--- src/rtl/interboard_tx_scheduler_pkg.sv ---
// Shared definitions for the interboard transmit scheduler:
// 22-bit message packing, msg_type codes, FSM states and requester ids.
package interboard_tx_scheduler_pkg;

  localparam int MSG_W = 22;

  // {move_dir, msg_type, block_x, block_y, card, sel_len}
  localparam int MOVE_DIR_BIT = 21;
  localparam int MSG_TYPE_LSB = 17;
  localparam int MSG_TYPE_W   = 4;
  localparam int BLOCK_X_LSB  = 12;
  localparam int BLOCK_X_W    = 5;
  localparam int BLOCK_Y_LSB  = 9;
  localparam int BLOCK_Y_W    = 3;
  localparam int CARD_LSB     = 3;
  localparam int CARD_W       = 6;
  localparam int SEL_LEN_LSB  = 0;
  localparam int SEL_LEN_W    = 3;

  localparam logic [MSG_TYPE_W-1:0] MT_NOP    = 4'h0;
  localparam logic [MSG_TYPE_W-1:0] MT_MOVE   = 4'h1;
  localparam logic [MSG_TYPE_W-1:0] MT_PLACE  = 4'h2;
  localparam logic [MSG_TYPE_W-1:0] MT_SELECT = 4'h3;
  localparam logic [MSG_TYPE_W-1:0] MT_SYNC   = 4'h4;
  localparam logic [MSG_TYPE_W-1:0] MT_MEMRD  = 4'h8;
  localparam logic [MSG_TYPE_W-1:0] MT_MEMWR  = 4'h9;

  typedef logic [MSG_W-1:0] msg_t;

  typedef enum logic [1:0] {
    ST_IDLE      = 2'd0,
    ST_WAIT_BUSY = 2'd1,
    ST_WAIT_DONE = 2'd2
  } state_e;

  typedef enum logic {
    SRC_GC = 1'b0,
    SRC_MH = 1'b1
  } src_e;

endpackage

--- src/rtl/interboard_tx_scheduler_rr_arbiter2.sv ---
// Two-input round-robin arbiter: combinational grant, registered last-grant pointer.
// Bit 0 of req/grant is game control, bit 1 is memory handle.
module interboard_tx_scheduler_rr_arbiter2
  import interboard_tx_scheduler_pkg::*;
(
  input  logic       clk,
  input  logic       rst,
  input  logic       enable,
  input  logic [1:0] req,
  input  logic       update,
  input  src_e       update_src,
  output logic [1:0] grant
);

  src_e last_grant_reg;

  always_ff @(posedge clk) begin
    if (!rst) begin
      last_grant_reg <= SRC_MH;
    end else if (update) begin
      last_grant_reg <= update_src;
    end
  end

  always_comb begin
    grant = 2'b00;
    if (enable) begin
      if (req == 2'b11) begin
        grant = (last_grant_reg == SRC_GC) ? 2'b10 : 2'b01;
      end else begin
        grant = req;
      end
    end
  end

endmodule

--- src/rtl/interboard_tx_scheduler.sv ---
// Issues one message at a time from game control or memory handle to the
// interboard link, with accept timeout, bounded retry and flush.
module interboard_tx_scheduler
  import interboard_tx_scheduler_pkg::*;
#(
  parameter int ACCEPT_TIMEOUT = 1024,
  parameter int MAX_RETRY      = 3
) (
  input  logic             clk,
  input  logic             rst,
  input  logic             interboard_rst,
  input  logic             send_ready,
  input  logic             gc_valid,
  input  logic             mh_valid,
  input  logic [MSG_W-1:0] gc_msg,
  input  logic [MSG_W-1:0] mh_msg,
  output logic             gc_ready,
  output logic             mh_ready,
  output logic             tx_transmit,
  output logic [MSG_W-1:0] tx_msg,
  output logic             tx_busy,
  output logic             link_err
);

  localparam int CNT_W   = $clog2(ACCEPT_TIMEOUT + 1);
  localparam int RETRY_W = $clog2(MAX_RETRY + 2);
  localparam logic [CNT_W-1:0]   CNT_LAST  = CNT_W'(ACCEPT_TIMEOUT - 1);
  localparam logic [RETRY_W-1:0] RETRY_MAX = RETRY_W'(MAX_RETRY);

  state_e             state_reg, state_next;
  logic [CNT_W-1:0]   cnt_reg, cnt_next;
  logic [RETRY_W-1:0] retry_reg, retry_next;
  logic               tx_transmit_reg, tx_transmit_next;
  logic               link_err_reg, link_err_next;
  msg_t               tx_msg_reg, tx_msg_next;
  src_e               src_reg, src_next;

  logic       grant_en;
  logic [1:0] grant;
  logic       last_update;

  // Readies only while idle with an idle link, and never during reset or flush.
  assign grant_en = (state_reg == ST_IDLE) && send_ready && !interboard_rst && rst;

  interboard_tx_scheduler_rr_arbiter2 u_arb (
    .clk        (clk),
    .rst        (rst),
    .enable     (grant_en),
    .req        ({mh_valid, gc_valid}),
    .update     (last_update),
    .update_src (src_reg),
    .grant      (grant)
  );

  always_comb begin
    state_next       = state_reg;
    cnt_next         = cnt_reg;
    retry_next       = retry_reg;
    tx_transmit_next = 1'b0;
    link_err_next    = link_err_reg;
    tx_msg_next      = tx_msg_reg;
    src_next         = src_reg;
    last_update      = 1'b0;

    case (state_reg)
      ST_IDLE: begin
        if (grant != 2'b00) begin
          src_next         = grant[1] ? SRC_MH : SRC_GC;
          tx_msg_next      = grant[1] ? mh_msg : gc_msg;
          tx_transmit_next = 1'b1;
          cnt_next         = '0;
          retry_next       = '0;
          state_next       = ST_WAIT_BUSY;
        end
      end
      ST_WAIT_BUSY: begin
        // A falling send_ready wins over a simultaneous timeout.
        if (!send_ready) begin
          cnt_next   = '0;
          retry_next = '0;
          state_next = ST_WAIT_DONE;
        end else if (cnt_reg == CNT_LAST) begin
          cnt_next = '0;
          if (retry_reg < RETRY_MAX) begin
            tx_transmit_next = 1'b1;
            retry_next       = retry_reg + RETRY_W'(1);
          end else begin
            link_err_next = 1'b1;
            retry_next    = '0;
            state_next    = ST_IDLE;
          end
        end else begin
          cnt_next = cnt_reg + CNT_W'(1);
        end
      end
      ST_WAIT_DONE: begin
        if (send_ready) begin
          last_update = 1'b1;
          state_next  = ST_IDLE;
        end
      end
      default: begin
        state_next = ST_IDLE;
      end
    endcase

    // Flush keeps the round-robin pointer but discards everything in flight.
    if (interboard_rst) begin
      state_next       = ST_IDLE;
      cnt_next         = '0;
      retry_next       = '0;
      tx_transmit_next = 1'b0;
      link_err_next    = 1'b0;
      tx_msg_next      = '0;
      last_update      = 1'b0;
    end
  end

  always_ff @(posedge clk) begin
    if (!rst) begin
      state_reg       <= ST_IDLE;
      cnt_reg         <= '0;
      retry_reg       <= '0;
      tx_transmit_reg <= 1'b0;
      link_err_reg    <= 1'b0;
      tx_msg_reg      <= '0;
      src_reg         <= SRC_MH;
    end else begin
      state_reg       <= state_next;
      cnt_reg         <= cnt_next;
      retry_reg       <= retry_next;
      tx_transmit_reg <= tx_transmit_next;
      link_err_reg    <= link_err_next;
      tx_msg_reg      <= tx_msg_next;
      src_reg         <= src_next;
    end
  end

  assign gc_ready    = grant[0];
  assign mh_ready    = grant[1];
  assign tx_transmit = tx_transmit_reg;
  assign tx_msg      = tx_msg_reg;
  assign tx_busy     = (state_reg != ST_IDLE);
  assign link_err    = link_err_reg;

endmodule

--- config.mk ---
export PLATFORM = asap7
export DESIGN_NAME = interboard_tx_scheduler
export DESIGN_NICKNAME = d
export VERILOG_FILES = /design/src/rtl/interboard_tx_scheduler_pkg.sv /design/src/rtl/interboard_tx_scheduler_rr_arbiter2.sv /design/src/rtl/interboard_tx_scheduler.sv
export SDC_FILE = /design/constraint.sdc
export NUM_CORES = 1
export LEC_CHECK = 0
export BUFFER_PORTS_ARGS = -buffer_cell BUFx2_ASAP7_75t_R
export CAP_MARGIN = 20
export CORE_MARGIN = 1
export CORE_UTILIZATION = 40
export CORNER = BC
export CTS_CLUSTER_SIZE = 20
export DETAILED_ROUTE_END_ITERATION = 12
export GPL_TIMING_DRIVEN = 0
export HOLD_SLACK_MARGIN = 3.0
export PLACE_DENSITY_LB_ADDON = 0.2
export REMOVE_ABC_BUFFERS = 1
export SLEW_MARGIN = 25
export SYNTH_ARGS = -nofsm -noshare
export SYNTH_HDL_FRONTEND = slang
export SYNTH_SLANG_ARGS = --single-unit
--- constraint.sdc ---
# times in ps, capacitances in fF
create_clock -name clk -period 185 [get_ports clk]
set_clock_uncertainty 5 [all_clocks]
set_input_delay 37 -clock clk [delete_from_list [all_inputs] [get_ports clk]]
set_output_delay 37 -clock clk [all_outputs]
set_load 5 [all_outputs]
### Word-level counts from Yosys, hierarchy flattened

Index checks and enable logic that the tools add are counted.

| operators by class | value |
|---|---|
| add/sub/neg operators | 2 |
| $lt $le $gt $ge | 1 |
| equality and inequality tests | 8 |
| mux-type cells | 28 |
| bitwise gates (word level) | 2 |
| reduce and logical (&&, ||, !) cells | 14 |

Operators with widths:

| cell | number |
|---|---|
| 2-to-1 mux 11 bit | 3 |
| 2-to-1 mux 22 bit | 1 |
| case mux 11 bit (2 select lines) | 1 |
| 2-to-1 mux 2 bit | 8 |
| 2-to-1 mux 3 bit | 4 |
| adder 11 x 1 -> 11 bit, second input constant | 1 |
| == test 11 x 10 -> 1 bit, second input constant | 1 |
| 2-to-1 mux 1 bit | 8 |
| AND reduction 4 bit | 2 |
| != test 3 bit, second input constant | 2 |
| case mux 2 bit (3 select lines) | 1 |
| case mux 3 bit (2 select lines) | 1 |
| nonzero test 2 bit | 3 |
| == test 2 bit, second input constant | 2 |
| AND reduction 2 bit | 2 |
| adder 3 x 1 -> 3 bit, second input constant | 1 |
| logical AND 1 bit | 3 |
| less-than comparator 3 x 2 -> 1 bit, second input constant | 1 |
| AND reduction 3 bit | 1 |
| == test 2 x 1 -> 1 bit, second input constant | 1 |
| logical NOT 2 bit | 1 |
| != test 2 x 1 -> 1 bit, second input constant | 1 |
| != test 2 bit, second input constant | 1 |
| NOT 1 bit | 2 |
| other kinds (3) | 3 |

| word-level totals | value |
|---|---|
| bits in registers | 42 |
| input bits | 50 |
| output and inout bits | 27 |
| word-level logic and storage cells | 63 |

### Longest topological paths before layout

Gate-level depths: netlist of the first run.

| depth | value |
|---|---|
| depth after elaboration | 8 |
| gate-level depth with buffers | 7 |
| depth with buffers taken out | 5 |

### Modules after synthesis

From an unflattened synthesis of the first run, not the netlist that was laid out.

| second synthesis, totals | value |
|---|---|
| cell total of the unflattened synthesis | 273 |
| area total of the unflattened synthesis | 32.018 µm² |

Modules (own cells, without submodules):

| module | instances | cells each | area an instance (µm²) |
|---|---|---|---|
| interboard_tx_scheduler | 1 | 264 | 31.070 |
| interboard_tx_scheduler_rr_arbiter2 | 1 | 9 | 0.948 |

### Worst setup path after synthesis of the first run

Ideal clock, no wire load.

| timing | value |
|---|---|
| path kind | reg2reg |
| from | register state_reg[1] |
| to | register cnt_reg[6] |
| setup time | 14.9 ps |
| arrival time | 168.7 ps |
| setup slack | -3.6 ps |
| stages on the path, launching flop included | 8 |
| buffers on the path | 2 |
| period minus slack after synthesis | 188.6 ps |
| path through | DFFHQNx1 BUFx6f OA211x2 AO32x1 BUFx6f NAND2x1 XNOR2x2 AND2x4 |

| between the ends | value |
|---|---|
| longest elaborated chain between the ends | 8 |
| elaborated cells between the ends (all ways) | 11 |
| those cells by class | eq/ne: 2; mux: 2; reduce/logical: 7 |

Ends and longest elaborated chain:

| element | line | source |
|---|---|---|
| start: declaration | interboard_tx_scheduler.sv:30 | `state_e state_reg, state_next;` |
| start signal: assignment | interboard_tx_scheduler.sv:129 | `state_reg <= state_next;` |
| logical NOT 2 bit | interboard_tx_scheduler.sv:43, interboard_tx_scheduler.sv:65 |  |
| logical AND 1 bit (3 in series) | interboard_tx_scheduler.sv:43 | `assign grant_en = (state_reg == ST_IDLE) && send_ready && !interboard_rst && rst;` |
| 2-to-1 mux 2 bit | interboard_tx_scheduler_rr_arbiter2.sv:27 | `if (enable) begin` |
| nonzero test 2 bit | interboard_tx_scheduler.sv:67 | `if (grant != 2'b00) begin` |
| != test 2 x 1 -> 1 bit (no source line) | -- |  |
| AND reduction 2 bit (no source line) | -- |  |
| end signal: assignment | interboard_tx_scheduler.sv:130 | `cnt_reg <= cnt_next;` |
| end: declaration | interboard_tx_scheduler.sv:31 | `logic [CNT_W-1:0] cnt_reg, cnt_next;` |

Parallel ways exist; a longest one is shown, timed or not.
A chain may end at the register's enable or synchronous reset.

### Worst setup path in the final report of the first run

| timing | value |
|---|---|
| from | register state_reg[1] |
| to | output port gc_ready |

| between the ends | value |
|---|---|
| longest elaborated chain between the ends | 5 |

Ends and longest elaborated chain:

| element | line | source |
|---|---|---|
| logical NOT 2 bit | interboard_tx_scheduler.sv:43 |  |
| logical AND 1 bit (3 in series) | interboard_tx_scheduler.sv:43 |  |
| 2-to-1 mux 2 bit | interboard_tx_scheduler_rr_arbiter2.sv:27 |  |
| end: declaration | interboard_tx_scheduler.sv:17 | `output logic gc_ready,` |

No other way between the ends.

==> run metrics, run 1 <==
unique cell type count in the Yosys netlist 32; Detailed Place HPWL 456 um; Sw Ratio 26.3%; Worst Tran Pin Value 107 ps; maximum fanout along the worst path 2; GRT Total Usage 7.57%; Top FF cell, synth DFFHQNx1; RSZ-0062 raised after global routing yes; status finished, violations left; PD cells 15200 nW/um2; Ports 77; share of cells above drive strength 1 56.8%; Synth Cell Area 31.8 um2; total wire length 726 um; max reg flops 22; largest net degree at the start of global routing 30; CTS H-tree lvls 2; area of the multi-input gates 17.4 um2; Final Max Slew Viols 0; CP Class flip-flop to output pin; P_leak 29.8 nW; first-pass GRT wire length 1170 um; width of the die 10.9 um; die area 119 um2; drt first pass iters 2; Initial Utilization 41.5%; Hold Fails Final Rpt 0; Internal Power 0.474 mW; Storage cell area 12.0 um2; total number of vias 2639; grt ovf 0; Min-Delay Path Class input port to flip-flop; failing checks negative setup slack; Reg clk slew, reported paths 28 ps; TritonCTS Buffers 5; DR iter-0 viols 24; Post-Place Cell Area 37.7 um2; combinational cell fraction of total power 16.8%; VDD IR max 3780 uV; Seq/Total Area, Yosys 37.6%; max_cap viols 0; CTS max path bufs 2; drt via density 6.24; Rows 32; Synth Instances 263; Area growth, synth to finish 33.0%; relative slew slack 66.5%; required time of the critical path 143 ps; Final ANT Viol Nets 0; clock latency at the later pin of the worst-skew pair 40 ps; Sequential Power Share 52.8%; power share of the clock group 30.3%; Die Y 10.9 um; Residual DRC 0; gpl congestion 0.504; grt M4 use 2.64%; CTS tree done; nets@finish 408; DR WL/cell 1.72 um; average size of a mapped cell 0.121 um2; nature of the critical path startpoint flip-flop; crit share post-route 112%; routing usage on M3 13.7%; Synth warnings 1; number of buffers added on ports 76; ys async rst share 0%; Setup Viol. Count Final 38; core box area 76.5 um2; total clock sinks 41; Critical Path End Type output pin; post-route core utilization 55.2%; M2 Usage GRT 18.2%; fillers 449; Final Critical Period 208 ps; diodes inserted 0; Finished Cell Area 42.2 um2; number of global-route vias before repair 2485; Psw 0.169 mW; layer with the highest usage M2; Max Fclk 4810 MHz; setup slack after layout -22.9 ps; CTS root buf BUFx2; Seq cells post-synth 41; critical path data arrival time 166 ps
[cell families after synthesis]
logic type | synth area share, %
buf+inv | 10.8
flops | 37.6
xor+xnor | 3.67
simple gates | 19.6
compound gates | 28.3
[synth_stat cells (2+ instances only)]
library cell | n | area, um2
INVx1 | 43 | 1.88
OR4x1 | 2 | 0.204
BUFx2 | 9 | 0.656
AO21x1 | 28 | 2.45
OR3x1 | 3 | 0.262
NAND2x1 | 5 | 0.437
DFFHQNx1 | 41 | 12.0
AND3x2 | 2 | 0.204
AND2x2 | 6 | 0.525
BUFx6f | 3 | 0.437
XNOR2x1 | 2 | 0.350
AND4x2 | 2 | 0.233
BUFx3 | 4 | 0.350
OR2x2 | 3 | 0.262
OAI21x1 | 2 | 0.233
OA211x2 | 4 | 0.467
XNOR2x2 | 3 | 0.481
NOR2x1 | 2 | 0.175
AND3x1 | 31 | 2.71
OA21x2 | 56 | 5.72
[metal layers]
metal / wire length, um / part of all wire (%)
M5: 30 / 4.1
M3: 317 / 44
M6: 0 / 0
M7: 0 / 0
M4: 69 / 9.5
M2: 309 / 43
[cell type report]
class / instances / share of cell area [%]
Multi-Input combinational cell: 165 / 41.2
Timing Repair Buffer: 101 / 19.4
Tap cell: 64 / 4.42
Clock inverter: 2 / 0.345
Inverter: 44 / 4.76
Sequential cell: 41 / 28.4
Clock buffer: 6 / 1.42
[timing repair]
| item | 4_1_cts | 5_1_grt |
|---|---|---|
| setup buffers | 18 | 6 |
| cloned | 3 | 0 |
| endpoints found under the hold margin | 1 | 0 |
| setup endpoints to repair | 41 | 40 |
| hold buffers | 1 | 0 |
| resized for setup | 20 | 9 |
| pin swaps | 11 | 18 |
[worst max-delay path, stage by stage (launching register included)]
cell and delay, ps:
DFFHQNx2 46, AND5x2 31, BUFx6f 14, AND3x1 18, BUFx3 17
[path summary, 6_finish.rpt]
| kind | from | end | slack [ps] | depth (start not counted) |
|---|---|---|---|---|
| setup reg to reg | state_reg[1] | cnt_reg[5] | -20 | 7 |
| setup / recovery | state_reg[1] | gc_ready | -23 | 4 |
| hold / removal | send_ready | state_reg[1] | 14 | 3 |
| hold reg to reg | link_err | link_err | 42 | 2 |
[cell usage in the layout, fill, tap and decap left out, types with 2 or more instances in the layout]
| master | instances |
|---|---|
| AND2x2 | 6 |
| AND3x1 | 30 |
| AND3x2 | 2 |
| AND4x2 | 2 |
| AND5x2 | 2 |
| AO21x1 | 28 |
| BUFx2 | 79 |
| BUFx3 | 19 |
| BUFx6f | 7 |
| DFFHQNx1 | 37 |
| DFFHQNx2 | 4 |
| INVx1 | 42 |
| INVx3 | 3 |
| NAND2x1 | 2 |
| NAND2x2 | 4 |
| NOR2x1 | 2 |
| OA211x2 | 4 |
| OA21x2 | 57 |
| OAI21x1 | 2 |
| OR2x2 | 3 |
| OR3x1 | 3 |
| OR4x1 | 2 |
| XNOR2x1 | 2 |
| XNOR2x2 | 3 |
[power groups by stage]
stage,registers (mW),clock network [mW],logic (mW)
2_1_floorplan,0.353,0,0.0555
3_3_place_gp,0.354,0,0.0918
3_5_place_dp,0.354,0,0.0917
4_1_cts,0.340,0.198,0.106
5_1_grt,0.340,0.207,0.113
6_report,0.340,0.195,0.108
[metrics by stage]
step	power, mW	std cells	setup slack, ps	setup TNS [ps]	hold slack [ps]
3_3_place_gp	0.445	387	-83.5	-2102	40.2
4_1_cts	0.645	417	-24.5	-357	11.6
3_5_place_dp	0.445	387	-83.0	-2076	40.3
5_1_grt	0.660	423	-29.1	-733	11.4
6_report	0.643	423	-22.9	-534	13.7
2_1_floorplan	0.409	247	-41.8	-812	27.7
Note: power is estimated with default switching activity, not from simulation.
==> inputs of run 2 (changes only) <==
--- a/config.mk
+++ b/config.mk
@@ -5,13 +5,13 @@
 export SDC_FILE = /design/constraint.sdc
 export NUM_CORES = 1
 export LEC_CHECK = 0
-export BUFFER_PORTS_ARGS = -buffer_cell BUFx2_ASAP7_75t_R
 export CAP_MARGIN = 20
 export CORE_MARGIN = 1
 export CORE_UTILIZATION = 40
 export CORNER = BC
 export CTS_CLUSTER_SIZE = 20
 export DETAILED_ROUTE_END_ITERATION = 12
+export DONT_BUFFER_PORTS = 1
 export GPL_TIMING_DRIVEN = 0
 export HOLD_SLACK_MARGIN = 3.0
 export PLACE_DENSITY_LB_ADDON = 0.2
==> run metrics, run 2 (synthesis results as in run 1) <==
diodes inserted 0; Crit-path slowest cell DFFHQNx2; maximum fanout along the worst path 4; most common cell after layout, fill and taps aside OA21x2; width of the die 10.9 um; RSZ-0062 raised after global routing yes; reg2reg start state_reg[1]; Worst Path Buf+Inv 1; grt ovf 0; die area 119 um2; most frequent cells in the layout OA21x2, INVx1, DFFHQNx1; required time of the critical path 143 ps; nature of the critical path startpoint flip-flop; CTS root buf BUFx2; drt via density 6.67; CTS max path bufs 2; crit share post-route 109%; M2 Usage GRT 15.7%; Top delay family on crit path simple AND/OR/NAND/NOR gates; layer with the highest usage M2; GRT Total Usage 6.93%; relative slew slack 65.7%; Hold Crit Depth 3; Ports 77; crit path launch state_reg[1]; Pwr Total 0.663 mW; CP max stage delay 51 ps; gpl congestion 0.518; critical path depth 3; Max Fclk 4960 MHz; clock latency at the later pin of the worst-skew pair 41 ps; first-pass GRT wire length 1060 um; Detailed Place HPWL 424 um; HP Start send_ready; post-route core utilization 49.2%; max_cap viols 0; total number of vias 2401; Final Max Slew Viols 0; CTS H-tree lvls 2; Worst Tran Pin Value 110 ps; number of buffers added on ports 0; total wire length 682 um; Worst Hold Slack 4.28 ps; CP Class flip-flop to output pin; Final ANT Viol Nets 0; TritonCTS Buffers 5; share of cells above drive strength 1 47.6%; Hold Fails Final Rpt 0; crit path cell chain AND5x2 > BUFx6f > AND3x4; grt M4 use 2.91%; Residual DRC 0; Min-Delay Path Class input port to flip-flop; Rows 32; largest net degree at the start of global routing 30; number of global-route vias before repair 2283; CTS tree done; drt first pass iters 2; max reg flops 22; P_leak 26.0 nW; Fin Setup TNS -364 ps; routing usage on M3 12.5%; Setup Viol. Count Final 37; Initial Utilization 41.5%; critical path data arrival time 160 ps; failing checks negative setup slack; PD cells 17600 nW/um2; Critical Path End Type output pin; Die Y 10.9 um; nets@finish 345; DR WL/cell 1.89 um; DR iter-0 viols 47; Final Critical Period 202 ps; Reg2Reg Depth 6; setup slack after layout -16.6 ps; core box area 76.5 um2; total clock sinks 41; status finished, violations left; Area growth, synth to finish 18.6%; Reg clk slew, reported paths 32 ps; VDD IR max 5190 uV
==> run 2: cell count changes in the layout (fill, tap and decap cells not counted), sizes merged <==
cell / delta
BUF: -63
==> run 2: tightest hold or removal path: cells and delay by family <==
| family | cells | cell delay [ps] |
|---|---|---|
| buffers and inverters | 2 | 16 |
| and+or+nand+nor | 1 | 11 |
==> run 2: what timing repair did <==
action | 4_1_cts | 5_1_grt
gates cloned | 3 | 0
gates resized for setup | 20 | 1
setup buffers | 18 | 2
setup endpoints to repair | 41 | 39
hold endpoints to repair | 6 | 14
pin swaps | 22 | 8
hold buffers | 4 | 14
==> run 2: cell type report <==
class                           instances  area (um2)
Fill cell                             366        38.8
Multi-Input combinational cell        165        17.5
Sequential cell                        41        12.0
Timing Repair Buffer                   38        3.35
Inverter                               44        2.01
Tap cell                               64        1.87
Clock buffer                            6       0.802
Clock inverter                          2       0.175
==> run 2: final timing paths <==
kind / end / slack [ps]
max reg2reg: cnt_reg[1] / -16
max: gc_ready / -17
min: state_reg[1] / 4
min reg2reg: cnt_reg[8] / 44
==> run 2: per-stage QoR <==
step / setup WS [ps] / area [um2] / cells
after floorplan: -41.8 / 30.3 / 247
after global placement: -69.4 / 32.2 / 311
after detailed placement: -70.0 / 32.2 / 311
after CTS: -20.3 / 36.4 / 344
after global routing: -20.5 / 37.7 / 360
final: -16.6 / 37.7 / 360
==> run 2: metal layers <==
layer	vias to the layer above	wire, um
M5	0	41
M4	45	85
M2	1223	263
M1	948	-
M3	185	292
M6	0	0
M7	-	0
==> run 2: where the power goes <==
group	internal, mW	leakage [nW]	switching (mW)	total (mW)
Clock	0.117	0.805	0.123	0.240
Sequential	0.338	6.86	0.00152	0.340
Combinational	0.0390	18.4	0.0440	0.0831
Total	0.494	26.0	0.169	0.663
==> inputs of run 3 (changes only) <==
==> constraint.sdc (replaced) <==
# times in ps, capacitances in fF
create_clock -name clk -period 209 [get_ports clk]
set_clock_uncertainty 5 [all_clocks]
set_input_delay 41.8 -clock clk [delete_from_list [all_inputs] [get_ports clk]]
set_output_delay 41.8 -clock clk [all_outputs]
set_load 5 [all_outputs]
==> run metrics, run 3 (synthesis results as in run 1) <==
Final Max Slew Viols 0; DR iter-0 viols 42; pre-CTS setup slack -55.1 ps; total number of vias 2290; Worst Path Buf+Inv 1; total wire length 660 um; maximum fanout along the worst path 4; CTS max path bufs 2; Die Y 10.9 um; Critical Path End Type output pin; first-pass GRT wire length 1040 um; CP max stage delay 51 ps; DR WL/cell 1.97 um; Min-Delay Path Class input port to flip-flop; largest net degree at the start of global routing 30; CTS root buf BUFx2; Worst Tran Pin Value 109 ps; CTS tree done; Residual DRC 0; wl on M2 256 um; M4 Wirelength 81 um; RSZ-0062 raised after global routing yes; Ports 77; nets@finish 320; Fin Setup TNS 0 ps; Top delay family on crit path simple AND/OR/NAND/NOR gates; CTS H-tree lvls 2; TritonCTS Buffers 5; Initial Utilization 41.5%; combinational cell fraction of total power 10.8%; GRT Total Usage 6.83%; core box area 76.5 um2; required time of the critical path 162 ps; crit path cell chain AND5x2 > BUFx6f > AND3x4; Final Critical Period 206 ps; Sw Ratio 25.4%; CP Class flip-flop to output pin; PD cells 16500 nW/um2; clock latency at the later pin of the worst-skew pair 41 ps; Psw 0.146 mW; Rows 32; drt first pass iters 2; drt via density 6.84; Max Fclk 4850 MHz; crit share post-route 98.6%; status finished, final reports clean; Setup Viol. Count Final 0; Hold Fails Final Rpt 0; Sequential Power Share 52.3%; max_cap viols 0; total clock sinks 41; most frequent cells in the layout OA21x2, INVx1, DFFHQNx1; DR top layer M5; max reg flops 22; die area 119 um2; Cells after DPL 311; setup slack after layout 2.97 ps; diodes inserted 0; nature of the critical path startpoint flip-flop; width of the die 10.9 um; VDD IR max 4580 uV; relative slew slack 66.0%; Final ANT Viol Nets 0; number of global-route vias before repair 2223; P_leak 23.3 nW; most common cell after layout, fill and taps aside OA21x2; Area growth, synth to finish 9.92%; Detailed Place HPWL 424 um; gpl congestion 0.518; Crit-path slowest cell DFFHQNx2; number of buffers added on ports 0; power share of the clock group 36.9%; WL M3 283 um; post-route core utilization 45.6%; share of cells above drive strength 1 40.2%; Post-Layout Cell Count 335; critical path data arrival time 159 ps; grt ovf 0; Reg clk slew, reported paths 32 ps; Internal Power 0.429 mW; Pwr Total 0.575 mW
[run 3: per-layer routing]
metal / global-route usage [%] / up-vias
M7: 0 / -
M4: 2.84 / 45
M6: 0 / 0
M5: 2.88 / 0
M2: 15.7 / 1182
M3: 12.1 / 165
M1: - / 898
[run 3: per-stage QoR]
stage               cell area, um2  hold WS (ps)
floorplan                     30.3          32.5
global placement              32.2          33.1
detailed placement            32.2          33.1
CTS                           34.9          3.66
global route                  34.9          3.03
finish                        34.9          5.54
[run 3: worst paths after layout]
check | startpoint | endpoint | slack [ps] | depth (start not counted)
setup reg to reg | state_reg[1] | cnt_reg[5] | 9 | 5
hold / removal | rst | retry_reg[0] | 6 | 2
hold reg to reg | cnt_reg[8] | cnt_reg[8] | 44 | 2
setup / recovery | state_reg[1] | gc_ready | 3 | 3
[run 3: repair_timing]
action                                  in CTS  in global routing
gates cloned                                 3                  0
hold buffers                                 3                  0
endpoints found under the setup margin      37                  2
resized for setup                            8                  0
setup buffers                               10                  0
pin swaps                                    4                  1
endpoints found under the hold margin        3                  0
[run 3: layout make-up]
cell class	instances	area [um2]
tap	64	1.87
multi-input combinational	165	16.9
clock inverter	2	0.175
sequential	41	12.0
timing repair buffer	13	1.21
inverter	44	2.00
fill	385	41.6
clock buffer	6	0.802
[run 3: power by group through the flow]
stage / Sequential, mW / Combinational (mW) / Clock, mW
detailed placement: 0.313 / 0.0547 / 0
finish: 0.301 / 0.0621 / 0.212
CTS: 0.301 / 0.0624 / 0.216
floorplan: 0.313 / 0.0491 / 0
global route: 0.301 / 0.0650 / 0.224
global placement: 0.313 / 0.0547 / 0
[run 3: worst reg2reg max path, stage by stage (launching register included)]
cell and delay, ps:
DFFHQNx2 52, OA211x2 30, AO32x2 42, INVx5 14
OA21x2 25, AND3x2 25
